$ cat src/rtl/instr_fetch_unit.sv
// Instruction fetch unit: holds the PC, fetches one instruction at a time over a
// request/valid handshake and steps to PC+4 or to a redirect target when the instruction retires.
module instr_fetch_unit #(
    parameter logic [31:0] RESET_PC  = 32'h0000_0000,
    parameter int unsigned MAX_WAIT  = 15,
    parameter logic [31:0] NOP_INSTR = 32'h0000_0013
) (
    input  logic        clk,
    input  logic        rst,
    output logic        imem_req,
    output logic [31:0] imem_addr,
    input  logic        imem_rvalid,
    input  logic [31:0] imem_rdata,
    input  logic        stall,
    input  logic        redirect,
    input  logic [31:0] target,
    output logic [31:0] instr,
    output logic        instr_valid,
    output logic [31:0] pc,
    output logic [31:0] pc_plus4,
    output logic        fetch_err
);

    typedef enum logic [2:0] {
        S_IDLE,
        S_REQ,
        S_WAIT,
        S_VALID,
        S_ERR
    } state_e;

    localparam logic [7:0] WAIT_LAST = 8'(MAX_WAIT - 1);

    state_e      state_q, state_d;
    logic [31:0] pc_q, pc_d;
    logic [31:0] instr_q, instr_d;
    logic        instr_valid_q, instr_valid_d;
    logic        fetch_err_q, fetch_err_d;
    logic [7:0]  wait_cnt_q, wait_cnt_d;
    logic [31:0] next_pc;

    // NOTE: sequential state uses non-blocking assignments so every register
    // samples the pre-edge values regardless of statement order.
    always_ff @(posedge clk) begin
        if (rst) begin
            state_q       <= S_IDLE;
            pc_q          <= RESET_PC;
            instr_q       <= NOP_INSTR;
            instr_valid_q <= 1'b0;
            fetch_err_q   <= 1'b0;
            wait_cnt_q    <= '0;
        end else begin
            state_q       <= state_d;
            pc_q          <= pc_d;
            instr_q       <= instr_d;
            instr_valid_q <= instr_valid_d;
            fetch_err_q   <= fetch_err_d;
            wait_cnt_q    <= wait_cnt_d;
        end
    end

    assign next_pc = redirect ? target : pc_q + 32'd4;

    // NOTE: every signal gets a hold-value default first, so no branch can
    // leave one unassigned and infer a latch.
    always_comb begin
        state_d       = state_q;
        pc_d          = pc_q;
        instr_d       = instr_q;
        instr_valid_d = instr_valid_q;
        fetch_err_d   = fetch_err_q;
        wait_cnt_d    = wait_cnt_q;
        unique case (state_q)
            S_IDLE: state_d = S_REQ;
            S_REQ: begin
                state_d    = S_WAIT;
                wait_cnt_d = '0;
            end
            S_WAIT: begin
                if (imem_rvalid) begin
                    instr_d       = imem_rdata;
                    instr_valid_d = 1'b1;
                    state_d       = S_VALID;
                end else if (wait_cnt_q == WAIT_LAST) begin
                    fetch_err_d = 1'b1;
                    state_d     = S_ERR;
                end else begin
                    wait_cnt_d = wait_cnt_q + 8'd1;
                end
            end
            S_VALID: begin
                // Redirect and target only matter on the retire cycle; stall wins.
                if (!stall) begin
                    instr_valid_d = 1'b0;
                    instr_d       = NOP_INSTR;
                    if (next_pc[1:0] != 2'b00) begin
                        fetch_err_d = 1'b1;
                        state_d     = S_ERR;
                    end else begin
                        pc_d    = next_pc;
                        state_d = S_REQ;
                    end
                end
            end
            S_ERR:   state_d = S_ERR;
            default: state_d = S_IDLE;
        endcase
    end

    always_comb begin
        imem_req    = (state_q == S_REQ);
        imem_addr   = pc_q;
        instr       = instr_q;
        instr_valid = instr_valid_q;
        pc          = pc_q;
        pc_plus4    = pc_q + 32'd4;
        fetch_err   = fetch_err_q;
    end

endmodule
$ cat config.mk
export PLATFORM = asap7
export DESIGN_NAME = instr_fetch_unit
export DESIGN_NICKNAME = d
export VERILOG_FILES = /design/src/rtl/instr_fetch_unit.sv
export SDC_FILE = /design/constraint.sdc
export NUM_CORES = 1
export LEC_CHECK = 0
export ABC_AREA = 1
export BUFFER_PORTS_ARGS = -buffer_cell BUFx2_ASAP7_75t_R
export CORE_MARGIN = 1.5
export CORE_UTILIZATION = 40
export CORNER = BC
export CTS_CLUSTER_SIZE = 20
export DETAILED_ROUTE_END_ITERATION = 10
export GPL_TIMING_DRIVEN = 0
export PLACE_DENSITY_LB_ADDON = 0.1
export SLEW_MARGIN = 20
export SYNTH_ARGS = -nofsm -noshare
export SYNTH_HDL_FRONTEND = slang
export SYNTH_SLANG_ARGS = --single-unit
$ cat constraint.sdc
# times in ps, capacitances in fF
create_clock -name clk -period 330 [get_ports clk]
set_clock_uncertainty 5 [all_clocks]
set_input_delay 16.5 -clock clk [delete_from_list [all_inputs] [get_ports clk]]
set_output_delay 16.5 -clock clk [all_outputs]
set_load 1 [all_outputs]
; After elaboration in Yosys (flattened, before gate mapping)
; Cells that the tools add are included.
[totals]
register_bits = 77
output_inout_bits = 131
elab_cells = 51
[op_classes]
addsub = 2
n_eq_ne = 12
mux = 20
n_bitwise = 2
n_reduce_logical = 9
[ops]
columns = cell, count
row1 = 32-bit 2-to-1 mux, 3
row2 = 32-bit one-hot mux with 2 select lines, 1
row3 = "32-bit by 3-bit adder with 32-bit output, second input constant", 1
row4 = 8-bit 2-to-1 mux, 2
row5 = 8-bit one-hot mux with 2 select lines, 1
row6 = 3-bit one-hot mux with 5 select lines, 1
row7 = 3-bit 2-to-1 mux, 4
row8 = "2-bit != test, second input constant", 6
row9 = 3-bit AND reduction, 3
row10 = "8-bit by 1-bit adder with 8-bit output, second input constant", 1
row11 = "8-bit by 4-bit equality test with 1-bit output, second input constant", 1
row12 = "3-bit by 2-bit equality test with 1-bit output, second input constant", 2
row13 = 1-bit 2-to-1 mux, 6
row14 = 2-bit nonzero test, 3
row15 = 5-bit AND reduction, 1
row16 = 1-bit one-hot mux with 2 select lines, 2
row17 = "3-bit by 1-bit equality test with 1-bit output, second input constant", 1
row18 = "3-bit equality test, second input constant", 1
row19 = 3-bit zero test, 1
row20 = "3-bit != test, second input constant", 1
row21 = 1-bit inverter, 2
row22 = 2-bit AND reduction, 1

; Longest topological paths before layout
; Gate-level depths: netlist of run 1.
[depth]
word_depth = 6
ltp_mapped = 8
mapped_depth_nobuf = 8

; Worst setup path after synthesis of run 1
; Ideal clock, no wire load.
[synth_timing]
path_type = reg2out
startpoint = register pc_q[2] (netlist: imem_addr[2])
endpoint = output port pc_plus4[25]
arrival_time_ps = 180.1
required_ps = 308.5
slack_ps = 128.4
path_stages_with_launch = 8
cell_sequence = DFFHQNx1 NOR2x2 NAND2x2 NOR2x2 NAND2x2 INVx1 NAND2x1 AND2x2
[synth_via]
elab_chain_cells = 1
[synth_lines]
columns = element, line_no
row1 = "start, declared", 35  ; logic [31:0] pc_q, pc_d;
row2 = "start signal, assigned", 54  ; pc_q <= pc_d;
row3 = 32-bit by 3-bit adder with 32-bit output, 116  ; pc_plus4 = pc_q + 32'd4;
row4 = "end, declared", 20  ; output logic [31:0] pc_plus4,
; Every way passes these cells.

; Worst setup path in the final report of run 1
[layout_timing]
startpoint = register pc_q[2] (netlist: imem_addr[2])
endpoint = output port pc_plus4[21]
; Same word-level chain as after synthesis.

==> impl_metrics.py, run 1 <==
metrics = {
    "routing": {
        "drt-total-wl_um": 2165,
        "wl_m2_um": 865,
        "detail-route-antenna-nets": 0,
        "wl_per_cell_um": 1.943,
        "remaining_drc_errors": 0,
        "firstDrtPassIters": 3,
        "viasPerCell": 6.151,
        "drt_iter0_drc": 70,
        "vias": 6852,
        "wl_m4_um": 181,
        "wl_m3_um": 971,
    },
    "timing": {
        "rsz0062_at_grt": "no",
        "setup_tns_ps": 0,
        "slew_viol_final": 0,
        "fin_ws_ps": 43.59,
        "hold_viol_final": 0,
        "layout_min_cycle_time_ps": 286.4,
        "fin_crit_sh_pct": 86.79,
        "tightest_slew_ps": 56.53,
        "holdWs_ps": 2.262,
        "slew-limit-headroom_pct": 82.33,
        "final-setup-viol-count": 0,
        "clock.fmax_mhz": 3491,
    },
    "die": {
        "start_util_pct": 41.25,
        "die_h_um": 16.87,
        "die_x_um": 16.87,
        "core_area_um2": 186.6,
        "row_count": 50,
        "dieArea_um2": 284.7,
        "boundaryPins": 200,
    },
    "clock_network": {
        "cts_root_buffer": "BUFx4",
        "cts_tree": "done",
        "cts_max_level": 3,
        "cts_sinks": 77,
        "clk_pin_slew_ps": 20,
        "insertion_delay_ps": 48,
        "postCtsSetupBuffers": 0,
        "clockBufferDepth": 2,
        "numCtsBuffers": 9,
    },
    "power": {
        "cellLeakagePower_nw": 68.85,
        "ir_drop_uv": 4384,
        "powerDensity_nw_per_um2": 10810,
        "power_mw": 1.164,
    },
    "finish": {
        "areaGrowthSynthToFinish_pct": 39.85,
        "layout-drive-gt1-share_pct": 48.92,
        "fin_nets": 1078,
        "multiInputGateArea_um2": 45.33,
        "final_core_util_pct": 57.69,
        "regArea_um2": 22.45,
        "n_fill_cell": 1048,
        "insertedDiodeCount": 0,
    },
    "worst_setup_path": {
        "worstSetupStartpointType": "flop",
        "critPathKind": "reg2out",
        "cp_max_fo": 5,
        "required_ps": 309,
        "crit_arrival_ps": 265,
        "end_kind": "output port",
    },
    "global_route": {
        "grt_use_total_pct": 9.222,
        "grt_start_max_net_pins": 15,
        "grt_pass1_vias": 6645,
        "grt_pass1_wl_um": 3360,
        "grt_overflow": 0,
    },
    "synth": {
        "syn_inst": 646,
        "ys_seq_elements": 77,
        "yosysWarnings": 1,
        "postSynthAreaPerCell_um2": 0.1192,
        "synth.yosys.seq_area_share_pct": 29.17,
        "syn-num-nets": 715,
        "ys_types": 25,
        "netlist_area_um2": 76.98,
    },
    "worst_hold_path": {
        "hold_path_class": "in2reg",
    },
    "place": {
        "port_buffers": 197,
        "post-place-ws_ps": 98.33,
        "dp_hpwl_um": 1668,
        "routabilityCongestion": 0.5640,
    },
    "run_status": {
        "status": "complete, no violations",
    },
    "run": {
        "cap_violations": 0,
    },
}
## through the flow
stage | instances | area [µm²]
finish | 1114 | 107.7
global route | 1114 | 107.7
CTS | 1114 | 107.7
detailed placement | 943 | 94.26
global placement | 943 | 94.26
floorplan | 646 | 76.98
## sequential cells by signal, indices dropped and copies added (netlist names)
| register | cells |
|---|---|
| instr | 32 |
| fetch_err | 1 |
| wait_cnt_q | 8 |
| imem_addr | 32 |
| state_q | 3 |
| instr_valid | 1 |
## where the power goes
group	internal, mW	switching [mW]
Combinational	0.197	0.245
Sequential	0.411	0.0259
Clock	0.140	0.145
Total	0.748	0.416
## routing by layer
layer | track usage, % | vias to the layer above
M5 | 3.990 | 2
M1 | - | 2748
M2 | 20.41 | 3591
M3 | 17.65 | 375
M6 | 0 | 2
M7 | 0 | -
M4 | 3.023 | 134
## synthesized netlist by cell type
cell	count	share of area, %
INVx1	96	5.5
NOR2x1	91	10
DFFHQNx1	77	29
NAND2x1	77	8.8
BUFx2	60	5.7
AOI21x1	43	6.5
OAI21x1	41	6.2
AOI22x1	29	5.5
AOI211x1	28	6.4
AND2x2	24	2.7
XOR2x2	15	3.1
NAND3x1	14	2.9
AO21x1	10	1.1
OR2x2	8	0.91
NOR3x1	5	1.0
OA21x2	5	0.66
AND3x1	4	0.45
BUFx3	4	0.45
INVx2	3	0.23
NAND2x2	3	0.57
NOR2x2	3	0.57
AO31x2	2	0.61
OR3x1	2	0.23
AOI221x1	1	0.27
BUFx4	1	0.13
## final timing paths
path	startpoint	end	slack (ps)	cells past startpoint
worst max-delay path	imem_addr[2]	pc_plus4[21]	44	8
worst min-delay path	rst	wait_cnt_q[0]	2	4
worst max register to register	imem_addr[2]	imem_addr[25]	111	8
worst min register to register	fetch_err	fetch_err	32	1
## cells in the final DEF (no fill, tap or decap)
cell | netlist | routed
AOI211x1 | 28 | 28
AO31x2 | 2 | 2
BUFx4 | 1 | 10
NAND2x2 | 3 | 3
XOR2x2 | 15 | 15
AOI22x1 | 29 | 29
AND2x2 | 24 | 24
BUFx3 | 4 | 4
NOR3x1 | 5 | 5
OAI21x1 | 41 | 41
DFFHQNx1 | 77 | 77
AOI21x1 | 43 | 43
NOR2x2 | 3 | 3
AND3x1 | 4 | 4
NOR2x1 | 91 | 91
OR2x2 | 8 | 8
BUFx2 | 60 | 413
INVx5 | 0 | 2
INVx6 | 0 | 2
BUFx24 | 0 | 1
AOI221x1 | 1 | 1
AO21x1 | 10 | 10
INVx2 | 3 | 3
INVx1 | 96 | 96
OA21x2 | 5 | 5
NAND3x1 | 14 | 14
BUFx12 | 0 | 1
NAND2x1 | 77 | 77
OR3x1 | 2 | 2
## timing repair
item,4_1_cts,5_1_grt
hold buffers,155,0
gates resized for setup,0,0
hold endpoints to repair,68,0
## cells by family (layout without fill, tap and decap cells)
logic type	count (synthesis)	count (layout)	share of synthesized area [%]
XOR/XNOR	15	15	3.125
AND/OR/NAND/NOR	231	231	28.50
buffers and inverters	164	532	11.95
flip-flops	77	77	29.17
AO/OA/AOI/OAI	159	159	27.25
## worst max-delay path, cell delays in order (launching register included)
cell and delay [ps]:
DFFHQNx1 52, NOR2x2 22, NAND2x2 23, NOR2x2 21, NAND2x2 23, INVx1 22, NAND2x1 18, AND2x2 18
BUFx2 13
## cell type report
cell class | instances | area share (%)
multi-input cells | 405 | 42.10
repair buffers | 352 | 23.84
flip-flops and latches | 77 | 20.86
plain buffers | 65 | 4.483
inverters | 99 | 4.063
well taps | 100 | 2.709
clock buffers | 12 | 1.544
clock inverters | 4 | 0.4063
Note: power is estimated with default switching activity, not from simulation.
==> run 2: changes to the inputs <==
--- a/config.mk
+++ b/config.mk
@@ -7,8 +7,9 @@
 export LEC_CHECK = 0
 export ABC_AREA = 1
 export BUFFER_PORTS_ARGS = -buffer_cell BUFx2_ASAP7_75t_R
-export CORE_MARGIN = 1.5
-export CORE_UTILIZATION = 40
+export CELL_PAD_IN_SITES_DETAIL_PLACEMENT = 0
+export CELL_PAD_IN_SITES_GLOBAL_PLACEMENT = 2
+export CORE_UTILIZATION = 34
 export CORNER = BC
 export CTS_CLUSTER_SIZE = 20
 export DETAILED_ROUTE_END_ITERATION = 10
==> run 2 against run 1 <==
  * Critical endpoint is now pc_plus4[25]
  * Via count shrank 1.1%
  * Register-to-register slack worse by 2 ps
  * Cell area is 0.92% higher
  * Power up 5.2%
  * Sequential power about the same
  * Sequential share of layout area is 0.19 points lower
  * Die area up 2.1%
  * First-iteration DRC count rose by 31%
==> impl_metrics.py, run 2 (synthesis gave the netlist of run 1 again) <==
metrics = {
    "timing": {
        "hold_viol_final": 0,
        "fin_crit_sh_pct": 87.83,
        "final-setup-viol-count": 0,
        "layout_min_cycle_time_ps": 289.8,
        "clock.fmax_mhz": 3450,
        "slew-limit-headroom_pct": 82.11,
        "setup_tns_ps": 0,
        "tightest_slew_ps": 57.24,
        "slew_viol_final": 0,
        "holdWs_ps": 0.2076,
        "fin_ws_ps": 40.17,
        "rsz0062_at_grt": "no",
    },
    "global_route": {
        "grtUsagem3_pct": 16.90,
        "grt_start_max_net_pins": 16,
        "grt_use_m4_pct": 2.986,
        "grt_overflow": 0,
        "grt_util_m2_pct": 20.78,
        "grt_pass1_vias": 6617,
        "grt_pass1_wl_um": 3248,
        "grt_use_total_pct": 8.842,
        "grt.busiest_layer": "M2",
    },
    "worst_setup_path": {
        "required_ps": 309,
        "critPathKind": "reg2out",
        "path_delay_family": "simple AND/OR/NAND/NOR gates",
        "end_kind": "output port",
        "crit_path_top_delay_cell": "DFFHQNx1",
        "cp.depth": 8,
        "slowest_delay_ps": 52,
        "crit_buf_inv": 2,
        "worstSetupStartpointType": "flop",
        "crit_path_cell_trace": "NOR2x2 -> NAND2x2 -> NOR2x2 -> NAND2x2 -> INVx1 -> NAND2x1 -> AND2x2 -> BUFx2",
        "cp_max_fo": 5,
        "reg2regPathDepth": 8,
        "crit_arrival_ps": 268,
    },
    "clock_network": {
        "cts_resized": 0,
        "clockBufferDepth": 2,
        "cts_tree": "done",
        "cts_max_level": 3,
        "numCtsBuffers": 9,
        "clk_pin_slew_ps": 21,
        "cts_root_buffer": "BUFx4",
        "cts_sinks": 77,
        "insertion_delay_ps": 49,
    },
    "die": {
        "boundaryPins": 200,
        "core_area_um2": 222.9,
        "row_count": 55,
        "die_h_um": 17.05,
        "die_x_um": 17.05,
        "start_util_pct": 34.53,
        "dieArea_um2": 290.6,
    },
    "place": {
        "port_buffers": 197,
        "dpl_cell_area_um2": 94.55,
        "dp_hpwl_um": 1653,
        "post-place-ws_ps": 97.38,
        "numPlacedInstances": 953,
        "routabilityCongestion": 0.5521,
    },
    "power": {
        "cellLeakagePower_nw": 69.44,
        "ir_drop_uv": 5091,
        "powerDensity_nw_per_um2": 11260,
        "power_mw": 1.224,
    },
    "finish": {
        "insertedDiodeCount": 0,
        "fin_nets": 1077,
        "final_area_um2": 108.7,
        "final_core_util_pct": 48.74,
        "n_fill_cell": 1290,
        "fin_cells": 1123,
        "areaGrowthSynthToFinish_pct": 41.14,
        "layout-drive-gt1-share_pct": 48.86,
        "final_cell_mix": "BUFx2, INVx1, NOR2x1",
        "layout_commonest_cell": "BUFx2",
    },
    "routing": {
        "drt_iter0_drc": 92,
        "remaining_drc_errors": 0,
        "vias": 6777,
        "drt-total-wl_um": 2100,
        "detail-route-antenna-nets": 0,
        "firstDrtPassIters": 3,
        "viasPerCell": 6.035,
        "wl_per_cell_um": 1.870,
    },
    "worst_hold_path": {
        "hold_path_depth": 3,
        "hold_path_class": "in2reg",
    },
    "run_status": {
        "status": "complete, no violations",
    },
    "run": {
        "cap_violations": 0,
    },
}
run 2: worst min-delay path, stage by stage:
cell and delay (ps):
BUFx2 22, AOI21x1 18, AOI21x1 8
run 2: cell type report:
type	instances	area [µm²]	area share, %
plain buffers	65	4.826	4.442
flip-flops and latches	77	22.45	20.67
well taps	110	3.208	2.952
multi-input cells	405	45.33	41.72
inverters	99	4.374	4.026
repair buffers	351	25.59	23.55
clock buffers	12	2.231	2.053
clock inverters	4	0.6415	0.5904
run 2: timing repair:
item,CTS,global route
setup buffers,0,0
hold buffers,154,0
hold endpoints to repair,66,0
run 2: per-layer routing:
| metal | vias to the layer above | wire (µm) |
|---|---|---|
| M2 | 3573 | 897 |
| M5 | 0 | 100 |
| M3 | 345 | 936 |
| M7 | - | 0 |
| M6 | 0 | 0 |
| M4 | 113 | 166 |
| M1 | 2746 | - |
run 2: final timing paths:
| check | from | endpoint | slack [ps] |
|---|---|---|---|
| worst max-delay path | imem_addr[2] | pc_plus4[25] | 40 |
| worst min-delay path | stall | state_q[1] | 0.2 |
| worst max register to register | imem_addr[2] | imem_addr[25] | 109 |
| worst min register to register | fetch_err | fetch_err | 33 |
run 2: power by group:
| part | total, mW | internal, mW | switching [mW] |
|---|---|---|---|
| sequential | 0.437 | 0.411 | 0.0258 |
| combinational | 0.440 | 0.196 | 0.244 |
| clock | 0.347 | 0.196 | 0.151 |
==> run 3: changes to the inputs <==
--- a/config.mk
+++ b/config.mk
@@ -9,6 +9,7 @@
 export BUFFER_PORTS_ARGS = -buffer_cell BUFx2_ASAP7_75t_R
 export CELL_PAD_IN_SITES_DETAIL_PLACEMENT = 0
 export CELL_PAD_IN_SITES_GLOBAL_PLACEMENT = 2
+export CORE_ASPECT_RATIO = 1.25
 export CORE_UTILIZATION = 34
 export CORNER = BC
 export CTS_CLUSTER_SIZE = 20
==> run 3 against run 2 <==
  * Global-route usage shrank 0.085 points
  * Setup slack gained 1.2 ps
  * Cell count grew 1.2%
  * Clock power shrank 33%
  * Fmax grew 0.41%
  * Critical path type unchanged
  * First-iteration DRC count shrank 27%
  * Sequential share of layout area grew 0.17 points
  * Highest routed layer unchanged
==> impl_metrics.py, run 3 (synthesis gave the netlist of run 1 again) <==
metrics = {
    "finish": {
        "insertedDiodeCount": 0,
        "layout-drive-gt1-share_pct": 48.81,
        "final_area_um2": 107.8,
        "fin_cells": 1136,
        "final_cell_mix": "BUFx2, INVx1, NOR2x1",
        "regArea_um2": 22.45,
        "areaGrowthSynthToFinish_pct": 39.98,
        "layout_commonest_cell": "BUFx2",
        "multiInputGateArea_um2": 45.33,
        "n_fill_cell": 1319,
        "final_core_util_pct": 48.07,
        "fin_nets": 1077,
    },
    "power": {
        "seqPwrFrac_pct": 39.4,
        "cellLeakagePower_nw": 68.26,
        "ir_drop_uv": 2763,
        "p_sw_mw": 0.4061,
        "power_mw": 1.109,
        "p_int_mw": 0.7030,
        "clkPwrFrac_pct": 21.0,
        "switching_share_pct": 36.61,
        "powerDensity_nw_per_um2": 10290,
        "p_comb_share_pct": 39.5,
    },
    "clock_network": {
        "cts_resized": 0,
        "cts_sinks": 77,
        "clk_pin_slew_ps": 21,
        "cts_tree": "done",
        "numCtsBuffers": 9,
        "cts_max_level": 3,
        "insertion_delay_ps": 49,
        "cts_root_buffer": "BUFx4",
        "clockBufferDepth": 2,
        "postCtsSetupBuffers": 0,
    },
    "place": {
        "routabilityCongestion": 0.5379,
        "dpl_cell_area_um2": 94.96,
        "dp_hpwl_um": 1669,
        "port_buffers": 197,
        "post-place-ws_ps": 95.81,
        "numPlacedInstances": 967,
    },
    "routing": {
        "drt-total-wl_um": 2084,
        "vias": 6603,
        "viasPerCell": 5.813,
        "remaining_drc_errors": 0,
        "detail-route-antenna-nets": 0,
        "wl_per_cell_um": 1.835,
        "drt_iter0_drc": 67,
        "firstDrtPassIters": 3,
    },
    "timing": {
        "holdWs_ps": 1.136,
        "slew_viol_final": 0,
        "fin_ws_ps": 41.34,
        "rsz0062_at_grt": "no",
        "setup_tns_ps": 0,
        "fin_crit_sh_pct": 87.47,
        "tightest_slew_ps": 56.08,
        "final-setup-viol-count": 0,
        "slew-limit-headroom_pct": 82.48,
        "layout_min_cycle_time_ps": 288.7,
        "hold_viol_final": 0,
        "clock.fmax_mhz": 3464,
    },
    "global_route": {
        "grt_pass1_wl_um": 3284,
        "grt_overflow": 0,
        "grt_start_max_net_pins": 14,
        "grt_use_total_pct": 8.757,
        "grt_pass1_vias": 6700,
    },
    "worst_hold_path": {
        "hold_path_class": "in2reg",
    },
    "die": {
        "dieArea_um2": 291.0,
        "row_count": 62,
        "die_h_um": 18.82,
        "core_area_um2": 224.2,
        "boundaryPins": 200,
        "die_x_um": 15.46,
        "start_util_pct": 34.34,
    },
    "worst_setup_path": {
        "critPathKind": "reg2out",
        "worstSetupStartpointType": "flop",
        "end_kind": "output port",
        "crit_arrival_ps": 267,
        "cp_max_fo": 5,
        "required_ps": 309,
    },
    "run": {
        "cap_violations": 0,
    },
    "run_status": {
        "status": "complete, no violations",
    },
}
[run 3: cell types whose count changed in the layout (fill, tap and decap cells not counted), sizes merged]
cell     change
INV          +2
BUF          -2
CKINVDC      -1
[run 3: what timing repair did]
| action | in CTS | in global routing |
|---|---|---|
| endpoints found under the setup margin | 0 | 0 |
| endpoints found under the hold margin | 66 | 0 |
| hold buffers | 154 | 0 |
[run 3: path summary, 6_finish.rpt]
check | slack [ps] | endpoint | cells after the start | from
worst min-delay path | 1 | wait_cnt_q[5] | 4 | rst
worst max register to register | 108 | imem_addr[25] | 8 | imem_addr[2]
worst max-delay path | 41 | pc_plus4[25] | 8 | imem_addr[2]
worst min register to register | 32 | fetch_err | 1 | fetch_err
[run 3: critical path, stage by stage (launching register included)]
cell and delay, ps:
DFFHQNx1 52, NOR2x2 22, NAND2x2 23, NOR2x2 21, NAND2x2 23, INVx1 23, NAND2x1 18, AND2x2 18
BUFx2 13
[run 3: cell type report]
cell class | instances | area share, %
plain buffers | 65 | 4.478
inverters | 99 | 4.059
repair buffers | 351 | 23.75
well taps | 124 | 3.355
clock inverters | 5 | 0.3924
flip-flops and latches | 77 | 20.84
multi-input cells | 405 | 42.06
clock buffers | 10 | 1.069
[run 3: metal layers]
metal	wire length (µm)	up-vias	track usage, %
M7	0	-	0
M4	127	112	2.485
M6	0	0	0
M5	90	0	2.811
M3	1096	269	19.76
M1	-	2745	-
M2	770	3477	17.12
[run 3: power by group through the flow]
stage | Clock (mW) | Sequential, mW | Combinational [mW]
floorplan | 0 | 0.449 | 0.281
finish | 0.233 | 0.437 | 0.438
global placement | 0 | 0.452 | 0.380
detailed placement | 0 | 0.452 | 0.382
global route | 0.247 | 0.439 | 0.462
CTS | 0.238 | 0.437 | 0.442
